<file path="src/rtl/rst_seq_pkg.sv">
// rst_seq_pkg: shared FSM state type and default parameters for the reset sequencer.
package rst_seq_pkg;

    typedef enum logic [1:0] {
        HOLD_RST,
        SEQ,
        RUN
    } state_t;

    localparam int DEF_SYNC_STAGES = 2;
    localparam int DEF_NUM_CH      = 4;
    localparam int DEF_HOLD_CYCLES = 16;

endpackage

</file>
<file path="src/rtl/rst_seq_if.sv">
// rst_seq_if: soft-reset request in, sequenced channel resets and done flag out.
interface rst_seq_if import rst_seq_pkg::*; #(
    parameter int NUM_CH = DEF_NUM_CH
);

    logic              sw_rst_req;
    logic [NUM_CH-1:0] rst_out;
    logic              rst_done;

    modport master (
        output sw_rst_req,
        input  rst_out,
        input  rst_done
    );

    modport slave (
        input  sw_rst_req,
        output rst_out,
        output rst_done
    );

endinterface

</file>
<file path="src/rtl/rst_seq_sync.sv">
// rst_sync: asynchronous-assert, synchronous-release reset synchronizer chain.
module rst_sync #(
    parameter int SYNC_STAGES = 2
) (
    input  logic clk,
    input  logic rst,
    output logic rst_sync_out
);

    logic [SYNC_STAGES-1:0] r_chain;

    always_ff @(posedge clk or posedge rst) begin
        if (rst)
            r_chain <= '1;
        else
            r_chain <= {r_chain[SYNC_STAGES-2:0], 1'b0};
    end

    assign rst_sync_out = r_chain[SYNC_STAGES-1];

endmodule

</file>
<file path="src/rtl/rst_seq.sv">
// rst_seq: releases NUM_CH resets in ascending order, HOLD_CYCLES apart, after
// the synchronized hard reset or a soft-reset request.
module rst_seq import rst_seq_pkg::*; #(
    parameter int SYNC_STAGES = DEF_SYNC_STAGES,
    parameter int NUM_CH      = DEF_NUM_CH,
    parameter int HOLD_CYCLES = DEF_HOLD_CYCLES
) (
    input logic      clk,
    input logic      rst,
    rst_seq_if.slave bus
);

    localparam int CW = $clog2(HOLD_CYCLES + 1);
    localparam int IW = $clog2(NUM_CH + 1);

    logic              w_sync;
    logic              w_step;
    state_t            r_state, w_state;
    logic [CW-1:0]     r_cnt, w_cnt;
    logic [IW-1:0]     r_idx, w_idx;
    logic [NUM_CH-1:0] r_out, w_out;
    logic              r_done, w_done;

    rst_sync #(.SYNC_STAGES(SYNC_STAGES)) u_sync (
        .clk          (clk),
        .rst          (rst),
        .rst_sync_out (w_sync)
    );

    always_ff @(posedge clk or posedge rst) begin
        if (rst) begin
            r_state <= HOLD_RST;
            r_cnt   <= '0;
            r_idx   <= '0;
            r_out   <= '1;
            r_done  <= 1'b0;
        end else begin
            r_state <= w_state;
            r_cnt   <= w_cnt;
            r_idx   <= w_idx;
            r_out   <= w_out;
            r_done  <= w_done;
        end
    end

    // The first edge seen with the synchronizer released counts as sequence edge 1,
    // so the HOLD_RST exit behaves as a SEQ step from a zero counter.
    always_comb begin
        w_state = r_state;
        w_cnt   = r_cnt;
        w_idx   = r_idx;
        w_out   = r_out;
        w_done  = r_done;
        w_step  = (r_state == SEQ) || (r_state == HOLD_RST && !w_sync);
        if (bus.sw_rst_req && !w_sync) begin
            w_state = SEQ;
            w_cnt   = '0;
            w_idx   = '0;
            w_out   = '1;
            w_done  = 1'b0;
        end else if (w_step) begin
            w_state = SEQ;
            if (r_cnt == CW'(HOLD_CYCLES - 1)) begin
                w_cnt = '0;
                w_idx = r_idx + IW'(1);
                w_out = r_out & ~(NUM_CH'(1) << r_idx);
                if (r_idx == IW'(NUM_CH - 1)) begin
                    w_state = RUN;
                    w_done  = 1'b1;
                end
            end else begin
                w_cnt = r_cnt + CW'(1);
            end
        end
    end

    assign bus.rst_out  = r_out;
    assign bus.rst_done = r_done;

endmodule

</file>
<file path="src/flat_wrapper.sv">
// flat-port wrapper written by rule: the top's interface ports become plain ports
module rst_seq_flat import rst_seq_pkg::*;
#(
    parameter int SYNC_STAGES = DEF_SYNC_STAGES,
    parameter int NUM_CH      = DEF_NUM_CH,
    parameter int HOLD_CYCLES = DEF_HOLD_CYCLES
)
  (clk, rst, bus_sw_rst_req, bus_rst_out, bus_rst_done);
  rst_seq_if #(.NUM_CH(NUM_CH)) bus_i ();
  input logic clk;
  input logic rst;
  input wire logic [$bits(bus_i.sw_rst_req)-1:0] bus_sw_rst_req;
  output wire logic [$bits(bus_i.rst_out)-1:0] bus_rst_out;
  output wire logic [$bits(bus_i.rst_done)-1:0] bus_rst_done;
  assign bus_i.sw_rst_req = bus_sw_rst_req;
  assign bus_rst_out = bus_i.rst_out;
  assign bus_rst_done = bus_i.rst_done;
  rst_seq #(.SYNC_STAGES(SYNC_STAGES), .NUM_CH(NUM_CH), .HOLD_CYCLES(HOLD_CYCLES)) u_core (.clk(clk), .rst(rst), .bus(bus_i));
endmodule
</file>
<file path="config.mk">
export PLATFORM = ihp-sg13g2
export DESIGN_NAME = rst_seq_flat
export DESIGN_NICKNAME = d
export VERILOG_FILES = /design/src/rtl/rst_seq_pkg.sv /design/src/rtl/rst_seq_if.sv /design/src/rtl/rst_seq_sync.sv /design/src/rtl/rst_seq.sv /design/src/flat_wrapper.sv
export SDC_FILE = /design/constraint.sdc
export NUM_CORES = 1
export LEC_CHECK = 0
export BUFFER_PORTS_ARGS = -buffer_cell sg13g2_buf_2
export CAP_MARGIN = 40
export CORE_AREA = 20 20 83 86
export CTS_CLUSTER_SIZE = 4
export DETAILED_ROUTE_END_ITERATION = 10
export DIE_AREA = 0 0 103 106
export PLACE_DENSITY = 0.53
export SETUP_SLACK_MARGIN = 0.1
export SYNTH_ARGS = -nofsm -noshare
export SYNTH_HDL_FRONTEND = slang
export SYNTH_SLANG_ARGS = --single-unit
</file>
<file path="constraint.sdc">
create_clock -name clk -period 1.1 [get_ports clk]
set_input_delay 0.22 -clock clk [delete_from_list [all_inputs] [get_ports clk]]
set_output_delay 0.22 -clock clk [all_outputs]
set_load 0.01 [all_outputs]
</file>
==> results_dict.tcl, run 1 <==
set metrics [dict create \
    die_area_mm2 0.0109 \
    worst_pin_slew_ps 247 \
    dp_cells 84 \
    synth_nets 79 \
    finalHoldViolations 0 \
    hold-path-cell-count 0 \
    antenna_cells 0 \
    cts_htree_levels 2 \
    regArea_um2 840 \
    power.leakage_nw 141 \
    crit_type "flop to flop" \
    rows 16 \
    synth_top_area_share 0.605 \
    power_density_mw_per_mm2 824 \
    cp-end-kind "flop" \
    timing_max_transition_violations_final 0 \
    clkTransAtPathRegs_ps 60 \
    cts_made_buffers 5 \
    clock-sinks 17 \
    grt_pass1_vias 598 \
    dpl_cell_area_mm2 0.00147 \
    die_w_um 103 \
    pwr-share-clk 0.187 \
    drc 0 \
    wl_per_cell_um 22.2 \
    start_util 0.365 \
    critPathArrivalTime_ps 1040 \
    synth_seq_cells 17 \
    dp_hpwl_um 1560 \
    yosys.cell_types.count 17 \
    netSwitchingPower_mw 0.225 \
    yosysMostFrequentCell "dfrbpq_1" \
    synth_common_cells "17 x dfrbpq_1, 10 x inv_1, 9 x nor2_1" \
    clock_latency_ps 190 \
    cts_tree "done" \
    syn_inst 76 \
    io_pins 8 \
    start_kind "flop" \
    slowest_delay_ps 210 \
    cp.required_ps 1160 \
    r2r_cells 5 \
    post-route-util 0.417 \
    synth_top_area_cell "dfrbpq_1" \
    worst_slack_ps 124 \
    combinationalPowerShare 0.085 \
    cp_common_cell "nand4_1" \
    vias 571 \
    fin_area_mm2 0.00157 \
    critPathSlowestCell "dfrbpq_2" \
    rsz0062_at_grt "true" \
    synth_warnings 1 \
    gp_congestion 0.480 \
    via_per_inst 5.89 \
    track_usage 0.0318 \
    syn2layout_area_growth_pct 14.2 \
    grt_max_degree 9 \
    drv_fanout 0 \
    post-place-ws_ps 60.3 \
    p_int_mw 1.07 \
    slew_headroom 0.902 \
    fp.coreArea_mm2 0.00377 \
    worst-path-max-fanout 4 \
    grt_pass1_wl_um 3560 \
    multiInputGateArea_um2 468 \
    fin_crit_sh 0.887 \
    ir_worst_vdd_v 0.00432 \
    final_cells 97 \
    path_cells "nand4_1, buf_2, nor3_2, nand4_1, a21oi_1" \
    status "complete, no violations" \
    min_period_ps 976 \
    min_path_type "flop to flop" \
    max-cap-violations 0 \
    synth_top_flop_cell "dfrbpq_1" \
    sequentialPowerShare 0.728 \
    syn_area_mm2 0.00138 \
    synth_area_leaders "dfrbpq_1 60%, xnor2_1 6.3%, a21oi_1 5.3%" \
    antenna_found_initial 0 \
    final_layout_size_suffix_gt1_frac 0.216 \
    setup_tns_ps 0 \
    wl_um 2160 \
    setup_viol 0 \
    nFillCells 245 \
    fmax_mhz 1020 \
    dr.pass1.iters 4 \
    cts_root_buf "buf_2" \
    cts_max_path_buffers 2 \
    io_buffer_count 7 \
    syn_area_per_cell_um2 18.1 \
    yosysSeqAreaShare 0.605 \
    nNetsFinal 99 \
    antenna_left 0 \
    ctsHoldBuffers 0 \
    netSwitchingFraction 0.174 \
    fin_skew_ps 4.90 \
    grt_overflow 0 \
    tapCellCount 0 \
    drtIter0Drc 21 \
    die_h_um 106 \
]
through the flow:
stage                     total power [mW]  hold WS [ps]
after global routing                  1.35           211
after detailed placement              1.04           188
after floorplan                       1.01           184
after global placement                1.04           186
after CTS                             1.28           203
final                                 1.30           201
critical path, delay by kind of cell (launching register included):
family / cells / cell delay [ps]
buf+inv: 1 / 120
compound gates: 1 / 100
flops: 1 / 210
simple gates: 3 / 420
final cells by class:
| cell class | count | share of cell area |
|---|---|---|
| timing repair buffer | 15 | 0.0900 |
| sequential | 17 | 0.534 |
| clock inverter | 3 | 0.0104 |
| clock buffer | 5 | 0.0288 |
| tie | 1 | 0.00461 |
| inverter | 10 | 0.0346 |
| multi-input combinational | 46 | 0.298 |
path summary, 6_finish.rpt:
path                                                       to                                from  slack (ps)
setup / recovery            u_core.bus.rst_out[3]$_DFFE_PP1P_         u_core.r_cnt[2]$_DFFE_PP0P_         120
hold / removal             u_core.u_sync.r_chain[1]$_DFF_PP1_  u_core.u_sync.r_chain[0]$_DFF_PP1_         200
setup reg to reg            u_core.bus.rst_out[3]$_DFFE_PP1P_         u_core.r_cnt[2]$_DFFE_PP0P_         120
hold reg to reg            u_core.u_sync.r_chain[1]$_DFF_PP1_  u_core.u_sync.r_chain[0]$_DFF_PP1_         200
max in group asynchronous         u_core.r_cnt[3]$_DFFE_PP0P_                                 rst         520
min in group asynchronous       u_core.r_state[0]$_DFFE_PP0P_                                 rst         360
logic make-up (layout without fill, tap and decap cells):
logic type,after synthesis,in the layout,share of synthesized area
AND/OR/NAND/NOR,31,31,0.213
flip-flops,17,17,0.605
buffers and inverters,12,33,0.0501
AO/OA/AOI/OAI,8,8,0.0527
XOR/XNOR,7,7,0.0738
other,1,1,0.00527
power groups by stage:
stage	combinational, mW	sequential [mW]	clock [mW]
floorplan	0.0674	0.945	0
global placement	0.0857	0.953	0
detailed placement	0.0867	0.954	0
CTS	0.0886	0.940	0.249
global route	0.124	0.946	0.280
finish	0.110	0.944	0.242
sequential cells by signal, summed over array words and instances (netlist names):
| register | cells |
|---|---|
| u_core.bus.rst_done | 1 |
| u_core.r_state | 2 |
| u_core.r_cnt | 5 |
| u_core.r_idx | 3 |
| u_core.u_sync.r_chain | 2 |
| u_core.bus.rst_out | 4 |
layer usage:
metal   GRT usage  wire length (um)
Metal3     0.0477               903
Metal5          0                 0
Metal4          0                13
Metal2     0.0851              1240
cells in the final DEF (no fill, tap or decap):
master / instances
a21oi_1: 8
and2_1: 1
and4_1: 1
buf_1: 5
buf_2: 14
buf_8: 1
dfrbpq_1: 13
dfrbpq_2: 4
inv_1: 13
nand3_1: 3
nand4_1: 5
nor2_1: 9
nor2_2: 1
nor3_1: 4
nor3_2: 1
nor4_1: 3
or2_1: 3
tiehi: 1
xnor2_1: 6
xor2_1: 1
what timing repair did:
action,in CTS,in global routing
setup buffers,2,3
gates resized for setup,0,4
pin swaps,1,4
setup endpoints to repair,6,10
Note: power is estimated with default switching activity, not from simulation.
==> run 2, diff against run 1 <==
Settings changed: PLACE_DENSITY 0.53 to 0.55.
Clock period 1.1 ns to 0.87 ns, I/O delays scaled along.
==> run 2 against run 1 <==
Against the previous run: critical path type unchanged; the run now ends with negative setup slack unresolved; flip-flop and latch count unchanged; worst setup slack worse by 190 ps; highest routed layer unchanged; via count up 11%.
==> results_dict.tcl, run 2 (synthesis results as in run 1) <==
set metrics [dict create \
    status "finished, violations left" \
    violations "negative setup slack" \
    largest_register_ffs 5 \
    final_layout_size_suffix_gt1_frac 0.351 \
    fmax_mhz 1060 \
    cp.required_ps 960 \
    rows 16 \
    clock_latency_ps 190 \
    die_h_um 106 \
    min_path_type "flop to flop" \
    cts_made_buffers 5 \
    grt_overflow 0 \
    die_area_mm2 0.0109 \
    syn2layout_area_growth_pct 29.6 \
    vias 635 \
    routed-wl-metal4_um 41 \
    power_density_mw_per_mm2 934 \
    ir_worst_vdd_v 0.00496 \
    worst_slack_ps -70.2 \
    fin_area_mm2 0.00179 \
    die_w_um 103 \
    wl_um 2410 \
    dr.pass1.iters 2 \
    worst-path-max-fanout 3 \
    wl_metal3_um 950 \
    cts_tree "done" \
    crit_type "flop to flop" \
    final_cells 114 \
    timing_max_transition_violations_final 0 \
    detail_route.wirelength.metal2_um 1410 \
    finalHoldViolations 0 \
    fp.coreArea_mm2 0.00377 \
    start_kind "flop" \
    drv_fanout 0 \
    cts_htree_levels 2 \
    cts_root_buf "buf_2" \
    nFillCells 227 \
    cp-end-kind "flop" \
    grt_max_degree 9 \
    drtIter0Drc 53 \
    antenna_cells 0 \
    fin_skew_ps 7.58 \
    slew_headroom 0.935 \
    setup_tns_ps -394 \
    nNetsFinal 116 \
    grt_pass1_wl_um 3870 \
    critPathArrivalTime_ps 1030 \
    via_per_inst 5.57 \
    fin_crit_sh 1.08 \
    worst_pin_slew_ps 163 \
    ctsHoldBuffers 0 \
    top_register "u_core.r_cnt" \
    start_util 0.365 \
    cts_max_path_buffers 2 \
    wl_per_cell_um 21.1 \
    track_usage 0.0358 \
    io_buffer_count 7 \
    antenna_left 0 \
    dpl_cell_area_mm2 0.00157 \
    tapCellCount 0 \
    rsz0062_at_grt "true" \
    drc 0 \
    grt_pass1_vias 644 \
    max-cap-violations 0 \
    clock-sinks 17 \
    most-common-layout-cells "22 x buf_2, 13 x buf_1, 12 x inv_1, 12 x dfrbpq_1, 8 x nor2_1" \
    dp_hpwl_um 1600 \
    power.leakage_nw 132 \
    io_pins 8 \
    layout_commonest_cell "buf_2" \
    antenna_found_initial 0 \
    clkTransAtPathRegs_ps 60 \
    dp_cells 97 \
    gp_congestion 0.453 \
    setup_viol 10 \
    min_period_ps 940 \
]
## run 2: area by class of cell
cell class / count / area (um^2) / share of cell area
flip-flops and latches: 17 / 842 / 0.472
multi-input cells: 46 / 532 / 0.298
repair buffers: 32 / 287 / 0.161
inverters: 10 / 56.2 / 0.0315
clock buffers: 5 / 45.4 / 0.0254
clock inverters: 3 / 16.3 / 0.00915
tie cells: 1 / 7.26 / 0.00407
## run 2: final timing paths
kind	startpoint	to	slack, ps	cells past startpoint
max in group asynchronous	rst	u_core.bus.rst_out[3]$_DFFE_PP1P_	430	3
hold / removal	u_core.u_sync.r_chain[0]$_DFF_PP1_	u_core.u_sync.r_chain[1]$_DFF_PP1_	200	0
setup reg to reg	u_core.r_cnt[1]$_DFFE_PP0P_	u_core.r_state[0]$_DFFE_PP0P_	-70	6
min in group asynchronous	rst	u_core.r_idx[0]$_DFFE_PP0P_	230	2
hold reg to reg	u_core.u_sync.r_chain[0]$_DFF_PP1_	u_core.u_sync.r_chain[1]$_DFF_PP1_	200	0
setup / recovery	u_core.r_cnt[1]$_DFFE_PP0P_	u_core.r_state[0]$_DFFE_PP0P_	-70	6
## run 2: worst max-delay path: stages (launching register included)
cell	delay, ps
dfrbpq_1	190
buf_1	100
nand3_1	100
buf_4	100
nor4_2	130
a21oi_1	100
or2_1	110
## run 2: power breakdown
part           switching [mW]  internal [mW]
Combinational          0.0939         0.0934
Sequential             0.0223           1.15
Clock                   0.179          0.124
## run 2: timing repair
| action | in CTS | in global routing |
|---|---|---|
| gates cloned | 0 | 0 |
| hold endpoints to repair | 0 | 0 |
| setup buffers | 6 | 3 |
| pin swaps | 10 | 7 |
| gates resized for setup | 14 | 2 |
| endpoints found under the setup margin | 15 | 14 |
## run 2: routing by layer
layer | part of all wire | global-route usage | up-vias
Metal2 | 0.59 | 0.104 | 286
Metal3 | 0.40 | 0.0481 | 8
Metal4 | 0.017 | 0 | 0
Metal1 | - | - | 341
Metal5 | 0 | 0 | -
## run 2: per-stage QoR
stage	power, mW	util	setup slack, ps	hold WS, ps
after floorplan	1.29	-	-3.09	184
after global placement	1.36	0.417	-71.6	184
final	1.67	0.473	-70.2	204
after global routing	1.75	0.473	-160	211
after detailed placement	1.36	0.417	-57.5	186
after CTS	1.67	0.463	-91.0	207
==> run 3, diff against run 2 <==
--- a/config.mk
+++ b/config.mk
@@ -9,7 +9,7 @@
 export CAP_MARGIN = 40
-export CORE_AREA = 20 20 83 86
+export CORE_AREA = 20 20 84 87
 export CTS_CLUSTER_SIZE = 4
 export DETAILED_ROUTE_END_ITERATION = 10
-export DIE_AREA = 0 0 103 106
-export PLACE_DENSITY = 0.55
+export DIE_AREA = 0 0 104 107
+export PLACE_DENSITY = 0.53
 export SETUP_SLACK_MARGIN = 0.1
--- a/constraint.sdc
+++ b/constraint.sdc
@@ -3,2 +3,2 @@
 set_output_delay 0.174 -clock clk [all_outputs]
-set_load 0.01 [all_outputs]
+set_load 0.05 [all_outputs]
==> run 3 against run 2 <==
Against the previous run: the flow still finishes with violations (negative setup slack); global-route usage fell by 0.39 points; clock-buffer cell count unchanged; cell count stayed put; first-iteration DRC count fell by 42%; core utilization down 4.5 points; register-to-register slack hardly changed; largest cell class unchanged.
==> results_dict.tcl, run 3 (synthesis results as in run 1) <==
set metrics [dict create \
    rows 17 \
    final_layout_size_suffix_gt1_frac 0.272 \
    critPathSlowestCell "dfrbpq_2" \
    top_layer "Metal4" \
    most-common-layout-cells "18 x buf_2, 17 x buf_1, 13 x inv_1, 13 x dfrbpq_1, 9 x nor2_1" \
    grt_overflow 0 \
    violations "negative setup slack" \
    layout_commonest_cell "buf_2" \
    io_buffer_count 7 \
    critPathLaunch "u_core.r_cnt[3]$_DFFE_PP0P_" \
    min_path_type "flop to flop" \
    clkTransAtPathRegs_ps 60 \
    cts_root_buf "buf_2" \
    fin_hold_ws_ps 202 \
    track_usage 0.0320 \
    cts_max_path_buffers 2 \
    worst_slack_ps -80.2 \
    drv_fanout 0 \
    clock_latency_ps 180 \
    min_period_ps 950 \
    tapCellCount 0 \
    cts_tree "done" \
    detail_route.wirelength.metal2_um 1360 \
    fin_skew_ps 4.29 \
    wl_um 2310 \
    critPathArrivalTime_ps 1020 \
    cts_made_buffers 5 \
    r2r_cells 7 \
    path_cells "nand4_1, buf_1, buf_2, buf_2, nor3_2, xnor2_1, nor2_1" \
    worst-path-buf-inv 3 \
    finalHoldViolations 0 \
    largest_register_ffs 5 \
    slowest_delay_ps 200 \
    die_w_um 104 \
    grt_max_degree 9 \
    routed-wl-metal4_um 31 \
    worst_pin_slew_ps 169 \
    antenna_left 0 \
    die_h_um 107 \
    fin_crit_sh 1.09 \
    antenna_cells 0 \
    vias 599 \
    cp-end-kind "flop" \
    status "finished, violations left" \
    cp.required_ps 940 \
    max-cap-violations 0 \
    grt_pass1_wl_um 3630 \
    grt_pass1_vias 618 \
    start_kind "flop" \
    min_from "u_core.u_sync.r_chain[0]$_DFF_PP1_" \
    ir_worst_vdd_v 0.00545 \
    drc 0 \
    worstSetupPathDepth 7 \
    power_density_mw_per_mm2 945 \
    nNetsFinal 116 \
    io_pins 8 \
    antenna_found_initial 0 \
    crit_type "flop to flop" \
    power_mw 1.66 \
    power.leakage_nw 152 \
    dr.pass1.iters 4 \
    r2r-start "u_core.r_cnt[3]$_DFFE_PP0P_" \
    rsz0062_at_grt "true" \
    via_per_inst 5.25 \
    cp_common_cell "buf_2" \
    wl_metal3_um 921 \
    r2r_setup_slack_ps -80 \
    drtIter0Drc 31 \
    syn2layout_area_growth_pct 27.7 \
    fp.coreArea_mm2 0.00410 \
    dp_hpwl_um 1620 \
    setup_viol 9 \
    slew_headroom 0.933 \
    clock-sinks 17 \
    start_util 0.336 \
    cts_htree_levels 2 \
    hold-path-cell-count 0 \
    timing_max_transition_violations_final 0 \
    ctsHoldBuffers 0 \
    die_area_mm2 0.0111 \
    fmax_mhz 1050 \
    top_register "u_core.r_cnt" \
    gp_congestion 0.471 \
    worst-path-max-fanout 2 \
    cpLargestDelayFamily "simple AND/OR/NAND/NOR gates" \
    wl_per_cell_um 20.3 \
]
-- run 3: path summary, 6_finish.rpt --
path / to
min reg2reg: u_core.u_sync.r_chain[1]$_DFF_PP1_
max reg2reg: u_core.r_idx[0]$_DFFE_PP0P_
max in group asynchronous: u_core.bus.rst_done$_DFFE_PP0P_
min in group asynchronous: u_core.r_state[1]$_DFFE_PP0P_
min: u_core.u_sync.r_chain[1]$_DFF_PP1_
max: u_core.r_idx[0]$_DFFE_PP0P_
-- run 3: report_power, final --
| group | switching, mW | internal [mW] |
|---|---|---|
| Combinational | 0.0878 | 0.0932 |
| Clock | 0.172 | 0.124 |
| Sequential | 0.0281 | 1.16 |
-- run 3: layout make-up --
type | count | area [um^2]
Timing Repair Buffer | 32 | 279
Multi-Input combinational cell | 46 | 515
Clock inverter | 3 | 16.3
Clock buffer | 5 | 45.4
Sequential cell | 17 | 840
Inverter | 10 | 54.4
Fill cell | 264 | 2340
Tie cell | 1 | 7.26
-- run 3: layer usage --
layer   global-route usage  vias up
Metal1                   -      341
Metal2              0.0856      252
Metal3              0.0480        6
Metal4                   0        0
Metal5                   0        -
-- run 3: repair_timing --
item / in CTS / in global routing
pin swaps: 16 / 11
resized for setup: 7 / 2
endpoints found under the setup margin: 13 / 15
endpoints found under the hold margin: 0 / 0
setup buffers: 4 / 4
-- run 3: per-stage QoR --
stage,setup WS (ps),instance area (um^2),std cells,setup TNS (ps),util
after floorplan,-13.5,1400,76,-25.4,-
after global placement,-9.78,1600,98,-31.5,0.390
after detailed placement,-36.5,1600,98,-142,0.390
after CTS,-26.6,1720,110,-80.2,0.420
after global routing,-138,1760,114,-1130,0.429
final,-80.2,1760,114,-322,0.429
